$ cat src/rtl/pulse_timer_arb_if.sv
// Bus bundle for pulse_timer_arb: the requester side drives Req/Tc/Abort.
// The timer side returns Gnt/Done/Busy/Cnt.
// Each requester's terminal count is Tc[i*CNT_W +: CNT_W].
interface pulse_timer_arb_if #(
    parameter int N_REQ = 3,
    parameter int CNT_W = 18
);
    logic [N_REQ-1:0]       Req;
    logic [N_REQ*CNT_W-1:0] Tc;
    logic                   Abort;
    logic [N_REQ-1:0]       Gnt;
    logic [N_REQ-1:0]       Done;
    logic                   Busy;
    logic [CNT_W-1:0]       Cnt;

    modport master (
        output Req, Tc, Abort,
        input  Gnt, Done, Busy, Cnt
    );

    modport slave (
        input  Req, Tc, Abort,
        output Gnt, Done, Busy, Cnt
    );
endinterface

$ cat src/rtl/pulse_timer_arb.sv
// Shared delay timer with a round-robin arbiter.
// One synchronous counter serves N_REQ requesters. The winner's terminal
// count is latched at grant time. The block counts from 0 up to that value
// and then gives the winner a single-cycle Done pulse.
// Optional build macro PULSE_TIMER_ARB_FIXED_PRIO_EN: the search pointer is
// pinned at 0, which gives fixed priority with index 0 highest.
module pulse_timer_arb #(
    parameter int N_REQ = 3,
    parameter int CNT_W = 18
) (
    input  logic              Clk,
    input  logic              Rst_n,
    pulse_timer_arb_if.slave  bus
);
    localparam int IDX_W = (N_REQ > 1) ? $clog2(N_REQ) : 1;
    localparam logic [IDX_W-1:0] LAST_IDX = IDX_W'(N_REQ - 1);

    typedef enum logic [1:0] {
        IDLE  = 2'd0,
        COUNT = 2'd1,
        DONE  = 2'd2
    } state_t;

    state_t           state_q, state_d;
    logic [N_REQ-1:0] gnt_q, gnt_d;
    logic [N_REQ-1:0] done_q, done_d;
    logic             busy_q, busy_d;
    logic [CNT_W-1:0] cnt_q, cnt_d;
    logic [CNT_W-1:0] tc_q, tc_d;
    logic [IDX_W-1:0] ptr_q, ptr_d;
    logic [IDX_W-1:0] idx_q, idx_d;

    // Unpack the flat terminal-count bus into one word per requester
    logic [CNT_W-1:0] tc_arr [N_REQ];

    genvar gi;
    generate
        for (gi = 0; gi < N_REQ; gi++) begin : g_tc_unpack
            assign tc_arr[gi] = bus.Tc[gi*CNT_W +: CNT_W];
        end
    endgenerate

    logic             win_found;
    logic [IDX_W-1:0] win_idx;
    logic [IDX_W-1:0] scan_pos;

    // Find the first request at or above the pointer, wrapping modulo N_REQ
    always_comb begin
        win_found = 1'b0;
        win_idx   = '0;
        scan_pos  = ptr_q;
        for (int k = 0; k < N_REQ; k++) begin
            if (!win_found && bus.Req[scan_pos]) begin
                win_found = 1'b1;
                win_idx   = scan_pos;
            end
            scan_pos = (scan_pos == LAST_IDX) ? '0 : scan_pos + 1'b1;
        end
    end

    // Next-state logic and registered (Moore) output values
    always_comb begin
        state_d = state_q;
        gnt_d   = gnt_q;
        done_d  = '0;
        busy_d  = busy_q;
        cnt_d   = cnt_q;
        tc_d    = tc_q;
        ptr_d   = ptr_q;
        idx_d   = idx_q;

        case (state_q)
            IDLE: begin
                if (win_found) begin
                    state_d = COUNT;
                    gnt_d   = N_REQ'(1) << win_idx;
                    idx_d   = win_idx;
                    tc_d    = tc_arr[win_idx];
                    cnt_d   = '0;
                    busy_d  = 1'b1;
                end
            end

            COUNT: begin
                // A cancel by Abort or by the requester dropping Req leaves
                // the pointer alone, so the same requester stays first in line.
                if (bus.Abort || ((bus.Req & gnt_q) == '0)) begin
                    state_d = IDLE;
                    gnt_d   = '0;
                    cnt_d   = '0;
                    busy_d  = 1'b0;
                end else if (cnt_q == tc_q) begin
                    // Exit on equality before incrementing, so an all-ones
                    // terminal count never wraps the counter.
                    state_d = DONE;
                    done_d  = gnt_q;
                end else begin
                    cnt_d = cnt_q + 1'b1;
                end
            end

            DONE: begin
                // Abort is not looked at here; the pulse always completes.
                state_d = IDLE;
                gnt_d   = '0;
                cnt_d   = '0;
                busy_d  = 1'b0;
`ifdef PULSE_TIMER_ARB_FIXED_PRIO_EN
                ptr_d   = '0;
`else
                ptr_d   = (idx_q == LAST_IDX) ? '0 : idx_q + 1'b1;
`endif
            end

            default: begin
                state_d = IDLE;
                gnt_d   = '0;
                cnt_d   = '0;
                busy_d  = 1'b0;
            end
        endcase
    end

    // State and output registers, cleared asynchronously by reset
    always_ff @(posedge Clk or negedge Rst_n) begin
        if (!Rst_n) begin
            state_q <= IDLE;
            gnt_q   <= '0;
            done_q  <= '0;
            busy_q  <= 1'b0;
            cnt_q   <= '0;
            tc_q    <= '0;
            ptr_q   <= '0;
            idx_q   <= '0;
        end else begin
            state_q <= state_d;
            gnt_q   <= gnt_d;
            done_q  <= done_d;
            busy_q  <= busy_d;
            cnt_q   <= cnt_d;
            tc_q    <= tc_d;
            ptr_q   <= ptr_d;
            idx_q   <= idx_d;
        end
    end

    assign bus.Gnt  = gnt_q;
    assign bus.Done = done_q;
    assign bus.Busy = busy_q;
    assign bus.Cnt  = cnt_q;

endmodule
$ cat src/flat_wrapper.sv
// flat-port wrapper written by rule: the top's interface ports become plain ports
module pulse_timer_arb_flat 
#(
    parameter int N_REQ = 3,
    parameter int CNT_W = 18
)
  (Clk, Rst_n, bus_Req, bus_Tc, bus_Abort, bus_Gnt, bus_Done, bus_Busy, bus_Cnt);
  pulse_timer_arb_if #(.N_REQ(N_REQ), .CNT_W(CNT_W)) bus_i ();
  input  logic Clk;
  input  logic Rst_n;
  input wire logic [$bits(bus_i.Req)-1:0] bus_Req;
  input wire logic [$bits(bus_i.Tc)-1:0] bus_Tc;
  input wire logic [$bits(bus_i.Abort)-1:0] bus_Abort;
  output wire logic [$bits(bus_i.Gnt)-1:0] bus_Gnt;
  output wire logic [$bits(bus_i.Done)-1:0] bus_Done;
  output wire logic [$bits(bus_i.Busy)-1:0] bus_Busy;
  output wire logic [$bits(bus_i.Cnt)-1:0] bus_Cnt;
  assign bus_i.Req = bus_Req;
  assign bus_i.Tc = bus_Tc;
  assign bus_i.Abort = bus_Abort;
  assign bus_Gnt = bus_i.Gnt;
  assign bus_Done = bus_i.Done;
  assign bus_Busy = bus_i.Busy;
  assign bus_Cnt = bus_i.Cnt;
  pulse_timer_arb #(.N_REQ(N_REQ), .CNT_W(CNT_W)) u_core (.Clk(Clk), .Rst_n(Rst_n), .bus(bus_i));
endmodule
$ cat config.mk
export PLATFORM = ihp-sg13g2
export DESIGN_NAME = pulse_timer_arb_flat
export DESIGN_NICKNAME = d
export VERILOG_FILES = /design/src/rtl/pulse_timer_arb_if.sv /design/src/rtl/pulse_timer_arb.sv /design/src/flat_wrapper.sv
export SDC_FILE = /design/constraint.sdc
export NUM_CORES = 1
export LEC_CHECK = 0
export BUFFER_PORTS_ARGS = -buffer_cell sg13g2_buf_4
export CAP_MARGIN = 10
export CORE_MARGIN = 22
export CORE_UTILIZATION = 35
export DETAILED_ROUTE_END_ITERATION = 16
export PLACE_DENSITY = 0.66
export SLEW_MARGIN = 25
export SYNTH_ARGS = -nofsm -noshare
export SYNTH_HDL_FRONTEND = slang
export SYNTH_SLANG_ARGS = --single-unit
$ cat constraint.sdc
create_clock -name Clk -period 1.2 [get_ports Clk]
set_input_delay 0.24 -clock Clk [delete_from_list [all_inputs] [get_ports Clk]]
set_output_delay 0.24 -clock Clk [all_outputs]
set_load 0.03 [all_outputs]
==> results of run 1 <==
==> placed cells by master (no fill, tap or decap), drive strengths merged <==
cell type	instances
buf	202
o21ai	56
dfrbpq	49
nor2	33
nand2	27
mux2	23
inv	21
xor2	18
a21oi	15
or3	9
nor2b	7
nand3	6
nand4	6
nor3	6
nor4	5
and2	4
a21o	3
or4	3
or2	3
a22oi	2
nand3b	2
xnor2	2
a221oi	1
==> metal layers <==
metal	vias to the layer above	wire length [um]
Metal1	1495	-
Metal2	1231	6290
Metal3	59	5750
Metal4	2	350
Metal5	-	15
==> metrics by stage <==
stage | utilization | power (mW) | instance area (sq um)
6_report | 0.539 | 5.14 | 7550
3_5_place_dp | 0.507 | 4.42 | 7090
5_1_grt | 0.539 | 5.41 | 7550
4_1_cts | 0.525 | 5.10 | 7350
2_1_floorplan | - | 3.69 | 5080
3_3_place_gp | 0.507 | 4.38 | 7090
==> layout make-up <==
class | count | area [sq um]
clock buffer | 9 | 131
clock inverter | 7 | 38.1
fill | 796 | 6450
inverter | 14 | 81.6
multi-input combinational | 231 | 2540
sequential | 49 | 2430
timing repair buffer | 193 | 2330
==> where the power goes <==
| part | total [mW] | switching [mW] | internal (mW) |
|---|---|---|---|
| clock | 0.654 | 0.360 | 0.294 |
| sequential | 2.89 | 0.149 | 2.74 |
| combinational | 1.60 | 0.752 | 0.844 |
==> flip-flops by register name, indices dropped and copies added, names as in the netlist <==
| signal | count |
|---|---|
| u_core.state_q | 2 |
| u_core.bus.Cnt | 18 |
| u_core.bus.Gnt | 3 |
| u_core.tc_q | 18 |
| u_core.bus.Busy | 1 |
| u_core.bus.Done | 3 |
| u_core.ptr_q | 2 |
| u_core.idx_q | 2 |
==> worst max-delay path: stages, from the launching register on <==
cell and delay [ps]:
dfrbpq_2 200, xor2_1 110, nor4_2 200, nand4_1 150, buf_2 120, o21ai_1 90
buf_4 140, buf_8 80, o21ai_1 60, a21oi_1 80
==> worst min path at each step <==
stage,from,endpoint,slack [ps]
6_report,Rst_n,u_core.bus.Cnt[12]$_DFFE_PN0P_,210
5_1_grt,Rst_n,u_core.bus.Cnt[12]$_DFFE_PN0P_,190
4_1_cts,Rst_n,u_core.bus.Cnt[12]$_DFFE_PN0P_,200
3_5_place_dp,u_core.tc_q[10]$_DFFE_PN0P_,u_core.tc_q[10]$_DFFE_PN0P_,290
3_3_place_gp,u_core.idx_q[1]$_DFFE_PN0P_,u_core.idx_q[1]$_DFFE_PN0P_,280
2_1_floorplan,u_core.tc_q[10]$_DFFE_PN0P_,u_core.tc_q[10]$_DFFE_PN0P_,270
==> kinds of logic after synthesis <==
logic type                share of synthesized area
and+or+nand+nor                               0.201
AOI/OAI and AO/OA                             0.143
DFF                                           0.477
buffers and inverters                        0.0375
muxes                                        0.0830
xor gates and xnor gates                     0.0577
==> timing repair <==
action | 4_1_cts | 5_1_grt
hold endpoints to repair | 0 | 0
resized for setup | 7 | 28
pin swaps | 11 | 11
setup buffers | 6 | 5
endpoints found under the setup margin | 22 | 41
==> results.txt, run 1 <==
crit path to: u_core.bus.Cnt[8]$_DFFE_PN0P_
vias: 2787
Hold Path Class: input port to async pin
antenna cells: 0
largest area contributor in the netlist: dfrbpq_1
crit path launch type: register
antenna violations before repair: 0
Worst-Margin Slew: 230 ps
Rel. slew slack: 0.908
I/O Pins: 85
# port buffers: 84
Root Buffer: buf_4
Reg clk slew, reported paths: 50 ps
Yosys warning count: 1
vias in the first global route: 2997
Core ar.: 14000 sq um
n_taps: 0
GRT Metal3 Usage: 0.105
IR drop worst, VDD: 0.00718 V
CTS Buf Count: 9
H-Tree Depth: 3
Critical Path RT: 1310 ps
Cell Count Post-Placement: 476
crit-path max FO: 6
Syn Std Cell Area: 5030 sq um
failing checks: negative setup slack
GRT Max-Usage Layer: Metal2
Starting Density: 0.359
final non-filler cell total: 503
sequential share of the synthesized area: 0.477
die height: 164 um
reg-to-reg startpoint: u_core.bus.Cnt[7]$_DFFE_PN0P_
post-route DRC violation count: 0
Metal2 usage: 0.158
RSZ-0062 raised after global routing: yes
Tot GR Track Use: 0.0645
Worst Setup SP: u_core.bus.Cnt[7]$_DFFE_PN0P_
Remaining Overflow, GRT: 0
end of the worst register-to-register path: u_core.bus.Cnt[8]$_DFFE_PN0P_
CTS sink count: 49
max frequency: 735 MHz
top cells by area, synth: dfrbpq_1 (48%), o21ai_1 (10%), mux2_1 (8.3%)
first-pass GRT wire length: 19.2 mm
Avg WL per Cell: 24.7 um
Starting DRT DRC Count: 120
CTS tree: built
post-layout min period: 1360 ps
hold_buf cts: 0
DP Worst Slack: -140 ps
Routed Antenna Nets: 0
Setup crit end kind: register
status: complete, but fails checks
area fraction of the dominant cell type after synthesis: 0.477
Clk Latency, worst-skew pair: 240 ps
ys flop type: dfrbpq_1
Final #Nets: 558
gpl congestion: 0.572
setup_tns: -2640 ps
max-fanout violation count: 0
R2R depth: 9
Clock Tree Buf Depth: 2
Hold Vio Cnt, Final: 0
crit path kind: register to register
most frequent cells after synthesis: o21ai_1 (56), dfrbpq_1 (49), nor2_1 (31)
die footprint: 26800 sq um
largest net degree at the start of global routing: 9
Synth Register Bits: 49
Tcrit/Tclk final: 1.13
hpwl dp: 10.2 mm
share of layout cells above drive strength 1: 0.338
Final Max Slew Viols: 0
count of mapped cells out of synthesis: 309
Area growth syn-to-layout: 50.2%
Avg Inst Size Synth: 16.3 sq um
number of vias per cell: 5.54
hold_ws: 208 ps
DR pass1 iterations: 4
count of final setup violators: 21
most frequent cell after synthesis: o21ai_1
P_leak: 457 nW
reg-to-reg setup timing slack: -160 ps
clk_skew: 5.90 ps
fin worst setup slack: -161 ps
max-cap violations: 0
row count: 31
Critical Path AT: 1470 ps
Power per Cell Area: 680 nW/um^2
die width: 164 um
Net Count, Synth: 369
WL final: 12.4 mm
Yosys cell types: 28
GR Metal4 Demand/Resource: 0.00138
No activity file was read; power rests on OpenSTA's default activity.
==> inputs of run 2 (changes only) <==
--- a/config.mk
+++ b/config.mk
@@ -15,3 +15,4 @@
 export SYNTH_ARGS = -nofsm -noshare
 export SYNTH_HDL_FRONTEND = slang
 export SYNTH_SLANG_ARGS = --single-unit
+export TNS_END_PERCENT = 5
==> results.txt, run 2 (synthesized netlist as in run 1, its figures left out) <==
status: complete, but fails checks
failing checks: negative setup slack
Final Instance Area: 7340 sq um
Hold Path Class: input port to async pin
Post-CTS Setup Bufs: 0
Reg clk slew, reported paths: 50 ps
largest net degree at the start of global routing: 9
max-cap violations: 0
count of final setup violators: 20
critical path's most frequent cell: o21ai_1
Final #Nets: 550
setup_tns: -1720 ps
crit-path max cell delay: 200 ps
die height: 164 um
Worst-Margin Slew: 258 ps
CP Cell Sequence: xor2_1 -> nor4_2 -> nand4_1 -> o21ai_1 -> buf_4 -> buf_8 -> o21ai_1 -> a21oi_1
antenna cells: 0
Hold Vio Cnt, Final: 0
die width: 164 um
DR pass1 iterations: 4
max-fanout violation count: 0
WL final: 12.2 mm
Setup crit end kind: register
Root Buffer: buf_4
Routed Antenna Nets: 0
share of layout cells above drive strength 1: 0.299
first-pass GRT wire length: 18.8 mm
Starting DRT DRC Count: 128
Overall Power: 5.04 mW
row count: 31
Tcrit/Tclk final: 1.13
IR drop worst, VDD: 0.0105 V
# port buffers: 84
fin worst setup slack: -161 ps
clk_skew: 2.17 ps
Final Max Slew Viols: 0
Critical Path AT: 1470 ps
antenna violations before repair: 0
Avg WL per Cell: 24.7 um
DP Worst Slack: -131 ps
Clock Tree Buf Depth: 2
P_leak: 469 nW
n_taps: 0
die footprint: 26800 sq um
vias in the first global route: 2920
RSZ-0062 raised after global routing: yes
Power per Cell Area: 687 nW/um^2
Rel. slew slack: 0.897
I/O Pins: 85
number of vias per cell: 5.52
crit-path max FO: 8
hold_ws: 219 ps
gpl congestion: 0.586
Critical Path RT: 1310 ps
Post-DP Area: 7110 sq um
R2R depth: 8
vias: 2732
most common cell after layout, fill and taps aside: buf_4
Area growth syn-to-layout: 45.9%
post-layout min period: 1360 ps
Clk Latency, worst-skew pair: 240 ps
Tot GR Track Use: 0.0631
H-Tree Depth: 3
max frequency: 735 MHz
slowest CP cell: dfrbpq_2
Core ar.: 14000 sq um
CTS tree: built
CTS sink count: 49
Remaining Overflow, GRT: 0
commonest non-fill, non-tap cells in the layout: buf_4 (98), buf_1 (75), o21ai_1 (56)
hpwl dp: 10.1 mm
post-route DRC violation count: 0
Starting Density: 0.359
crit path kind: register to register
CTS Buf Count: 9
crit path launch type: register
[run 2: cell count changes in the layout (fill, tap and decap cells not counted), moves of 2 or more]
cell    change
nor2_1     +15
nor2_2     -15
buf_1       -2
buf_8       -3
[run 2: what timing repair did]
action / in CTS / in global routing
gates cloned: 0 / 0
gates resized for setup: 5 / 7
pin swaps: 4 / 6
hold buffers: 0 / 0
setup endpoints to repair: 18 / 39
[run 2: cell type report]
class	count	area, sq um
clock buffer	9	131
clock inverter	7	38.1
fill	812	6670
inverter	14	76.2
multi-input combinational	231	2490
sequential	49	2430
timing repair buffer	185	2180
[run 2: worst paths after layout]
kind | from | endpoint | slack, ps
max | u_core.bus.Cnt[15]$_DFFE_PN0P_ | u_core.bus.Cnt[5]$_DFFE_PN0P_ | -160
min | Rst_n | u_core.bus.Cnt[10]$_DFFE_PN0P_ | 220
max reg2reg | u_core.bus.Cnt[15]$_DFFE_PN0P_ | u_core.bus.Cnt[5]$_DFFE_PN0P_ | -160
min reg2reg | u_core.idx_q[1]$_DFFE_PN0P_ | u_core.idx_q[1]$_DFFE_PN0P_ | 300
max in group asynchronous | Rst_n | u_core.tc_q[10]$_DFFE_PN0P_ | 640
min in group Clk | bus_Tc[52] | u_core.tc_q[16]$_DFFE_PN0P_ | 220
[run 2: worst max-delay path, delay by kind of cell (launching register included)]
family | cells | cell delay [ps]
buffers and inverters | 2 | 250
AND/OR/NAND/NOR | 2 | 360
AO/OA/AOI/OAI | 3 | 310
XOR/XNOR | 1 | 110
flip-flops | 1 | 200
[run 2: report_power, final]
group	internal (mW)	switching, mW	total, mW
Clock	0.294	0.367	0.662
Combinational	0.763	0.718	1.48
Sequential	2.74	0.158	2.90
[run 2: per-layer routing]
| layer | vias to the layer above | routed length (um) | share of wire | global-route usage |
|---|---|---|---|---|
| Metal1 | 1476 | - | - | - |
| Metal2 | 1226 | 6060 | 0.50 | 0.148 |
| Metal3 | 30 | 6010 | 0.49 | 0.109 |
| Metal4 | 0 | 169 | 0.014 | 0 |
| Metal5 | - | 0 | 0 | 0 |
[run 2: per-stage QoR]
stage,util,std cells
2_1_floorplan,-,309
3_3_place_gp,0.508,479
3_5_place_dp,0.508,479
4_1_cts,0.522,495
5_1_grt,0.524,495
6_report,0.524,495
==> inputs of run 3 (changes only) <==
--- a/config.mk
+++ b/config.mk
@@ -8,9 +8,9 @@
 export BUFFER_PORTS_ARGS = -buffer_cell sg13g2_buf_4
 export CAP_MARGIN = 10
 export CORE_MARGIN = 22
-export CORE_UTILIZATION = 35
+export CORE_UTILIZATION = 48
 export DETAILED_ROUTE_END_ITERATION = 16
-export PLACE_DENSITY = 0.66
+export PLACE_DENSITY = 0.85
 export SLEW_MARGIN = 25
 export SYNTH_ARGS = -nofsm -noshare
 export SYNTH_HDL_FRONTEND = slang
==> results.txt, run 3 (synthesized netlist as in run 1, its figures left out) <==
WL final: 12.7 mm
max frequency: 746 MHz
fin util: 0.733
count of final setup violators: 22
I/O Pins: 85
end of the worst register-to-register path: u_core.bus.Cnt[16]$_DFFE_PN0P_
Post-DP Area: 7050 sq um
Critical Path RT: 1320 ps
crit path launch type: register
n_taps: 0
Rel. slew slack: 0.898
reg-to-reg startpoint: u_core.bus.Cnt[6]$_DFFE_PN0P_
Metal2 usage: 0.210
vias: 2830
crit-path max FO: 4
Metal2 wire length: 6.52 mm
post-route DRC violation count: 0
commonest non-fill, non-tap cells in the layout: buf_4 (101), buf_1 (77), o21ai_1 (56)
Root Buffer: buf_4
DR WL Metal3: 5.59 mm
die height: 146 um
CTS Buf Count: 9
Clk Latency, worst-skew pair: 230 ps
max-cap violations: 0
Comb pwr share: 0.300
DP Worst Slack: -135 ps
die width: 146 um
Hold Path Class: input port to async pin
largest net degree at the start of global routing: 9
Starting Density: 0.500
CTS sink count: 49
GRT Metal3 Usage: 0.126
setup_tns: -1750 ps
Tot GR Track Use: 0.0816
GRT Max-Usage Layer: Metal2
Worst-Margin Slew: 257 ps
Overall Power: 5.06 mW
hpwl dp: 10.5 mm
Final Instance Area: 7370 sq um
failing checks: negative setup slack
Power Internal: 3.79 mW
Starting DRT DRC Count: 182
CP Cell Sequence: buf_2 -> nand4_1 -> or2_1 -> nor4_2 -> buf_2 -> nand4_1 -> or3_1 -> a21oi_2
Power per Cell Area: 687 nW/um^2
# port buffers: 84
R2R depth: 8
fin worst setup slack: -140 ps
Final Max Slew Viols: 0
DR pass1 iterations: 4
antenna violations before repair: 0
RSZ-0062 raised after global routing: yes
crit path kind: register to register
Remaining Overflow, GRT: 0
die footprint: 21400 sq um
Sw Share: 0.251
GR Metal4 Demand/Resource: 0.00108
Final #Nets: 555
most common cell after layout, fill and taps aside: buf_4
P_leak: 232 nW
Clock Tree Buf Depth: 2
H-Tree Depth: 3
Core ar.: 10000 sq um
clk_skew: 8.62 ps
slowest CP cell: dfrbpq_2
CTS tree: built
crit-path max cell delay: 210 ps
switching power: 1.27 mW
post-layout min period: 1340 ps
IR drop worst, VDD: 0.00688 V
vias in the first global route: 2886
share of layout cells above drive strength 1: 0.316
Reg clk slew, reported paths: 50 ps
DR WL Metal4: 575 um
Routed Antenna Nets: 0
status: complete, but fails checks
Area growth syn-to-layout: 46.6%
Tcrit/Tclk final: 1.12
cell family with most CP delay: simple AND/OR/NAND/NOR gates
number of vias per cell: 5.66
first-pass GRT wire length: 19.5 mm
Worst Path Buf+Inv: 2
clock share of power: 0.129
Avg WL per Cell: 25.4 um
reg-to-reg setup timing slack: -140 ps
antenna cells: 0
Setup crit end kind: register
Critical Path AT: 1460 ps
gpl congestion: 0.589
max-fanout violation count: 0
row count: 26
Hold Vio Cnt, Final: 0
sequential share of power: 0.571
-- run 3: cell types whose count changed in the layout (fill, tap and decap cells not counted), moves of 2 or more --
cell	before	now
nor2_2	4	10
a21oi_2	3	1
buf_4	98	101
nor2_1	29	23
buf_2	12	14
a21oi_1	12	14
buf_1	75	77
-- run 3: power groups by stage --
stage | clock (mW) | sequential [mW] | combinational [mW]
after floorplan | 0 | 2.95 | 0.718
after global placement | 0 | 2.91 | 1.37
after detailed placement | 0 | 2.92 | 1.43
after CTS | 0.670 | 2.89 | 1.47
after global routing | 0.726 | 2.92 | 1.65
final | 0.655 | 2.89 | 1.52
-- run 3: worst max-delay path by stage --
| stage | startpoint | endpoint | slack, ps | depth (start not counted) |
|---|---|---|---|---|
| global route | u_core.bus.Cnt[6]$_DFFE_PN0P_ | u_core.bus.Cnt[16]$_DFFE_PN0P_ | -210 | 8 |
| CTS | u_core.bus.Cnt[15]$_DFFE_PN0P_ | u_core.bus.Cnt[10]$_DFFE_PN0P_ | -100 | 8 |
| floorplan | u_core.bus.Cnt[7]$_DFFE_PN0P_ | u_core.bus.Cnt[15]$_DFFE_PN0P_ | -140 | 6 |
| global placement | bus_Req[0] | u_core.tc_q[7]$_DFFE_PN0P_ | -90 | 8 |
| finish | u_core.bus.Cnt[6]$_DFFE_PN0P_ | u_core.bus.Cnt[16]$_DFFE_PN0P_ | -140 | 8 |
| detailed placement | bus_Req[1] | u_core.bus.Cnt[9]$_DFFE_PN0P_ | -130 | 9 |
-- run 3: layout make-up --
type	count	area, sq um
clock buffer	9	131
sequential	49	2430
timing repair buffer	190	2190
fill	421	2680
clock inverter	7	38.1
inverter	14	76.2
multi-input combinational	231	2510
-- run 3: repair_timing --
item | in CTS | in global routing
endpoints found under the setup margin | 28 | 42
hold buffers | 0 | 0
cloned | 0 | 0
setup buffers | 2 | 3
pin swaps | 5 | 6
gates resized for setup | 7 | 17
-- run 3: metal layers --
| layer | vias to the layer above | part of all wire |
|---|---|---|
| Metal5 | - | 0 |
| Metal4 | 0 | 0.045 |
| Metal3 | 73 | 0.44 |
| Metal2 | 1266 | 0.51 |
| Metal1 | 1491 | - |
-- run 3: through the flow --
stage	cells	hold WS [ps]
floorplan	309	270
CTS	497	214
global route	500	206
finish	500	229
detailed placement	479	293
global placement	479	290
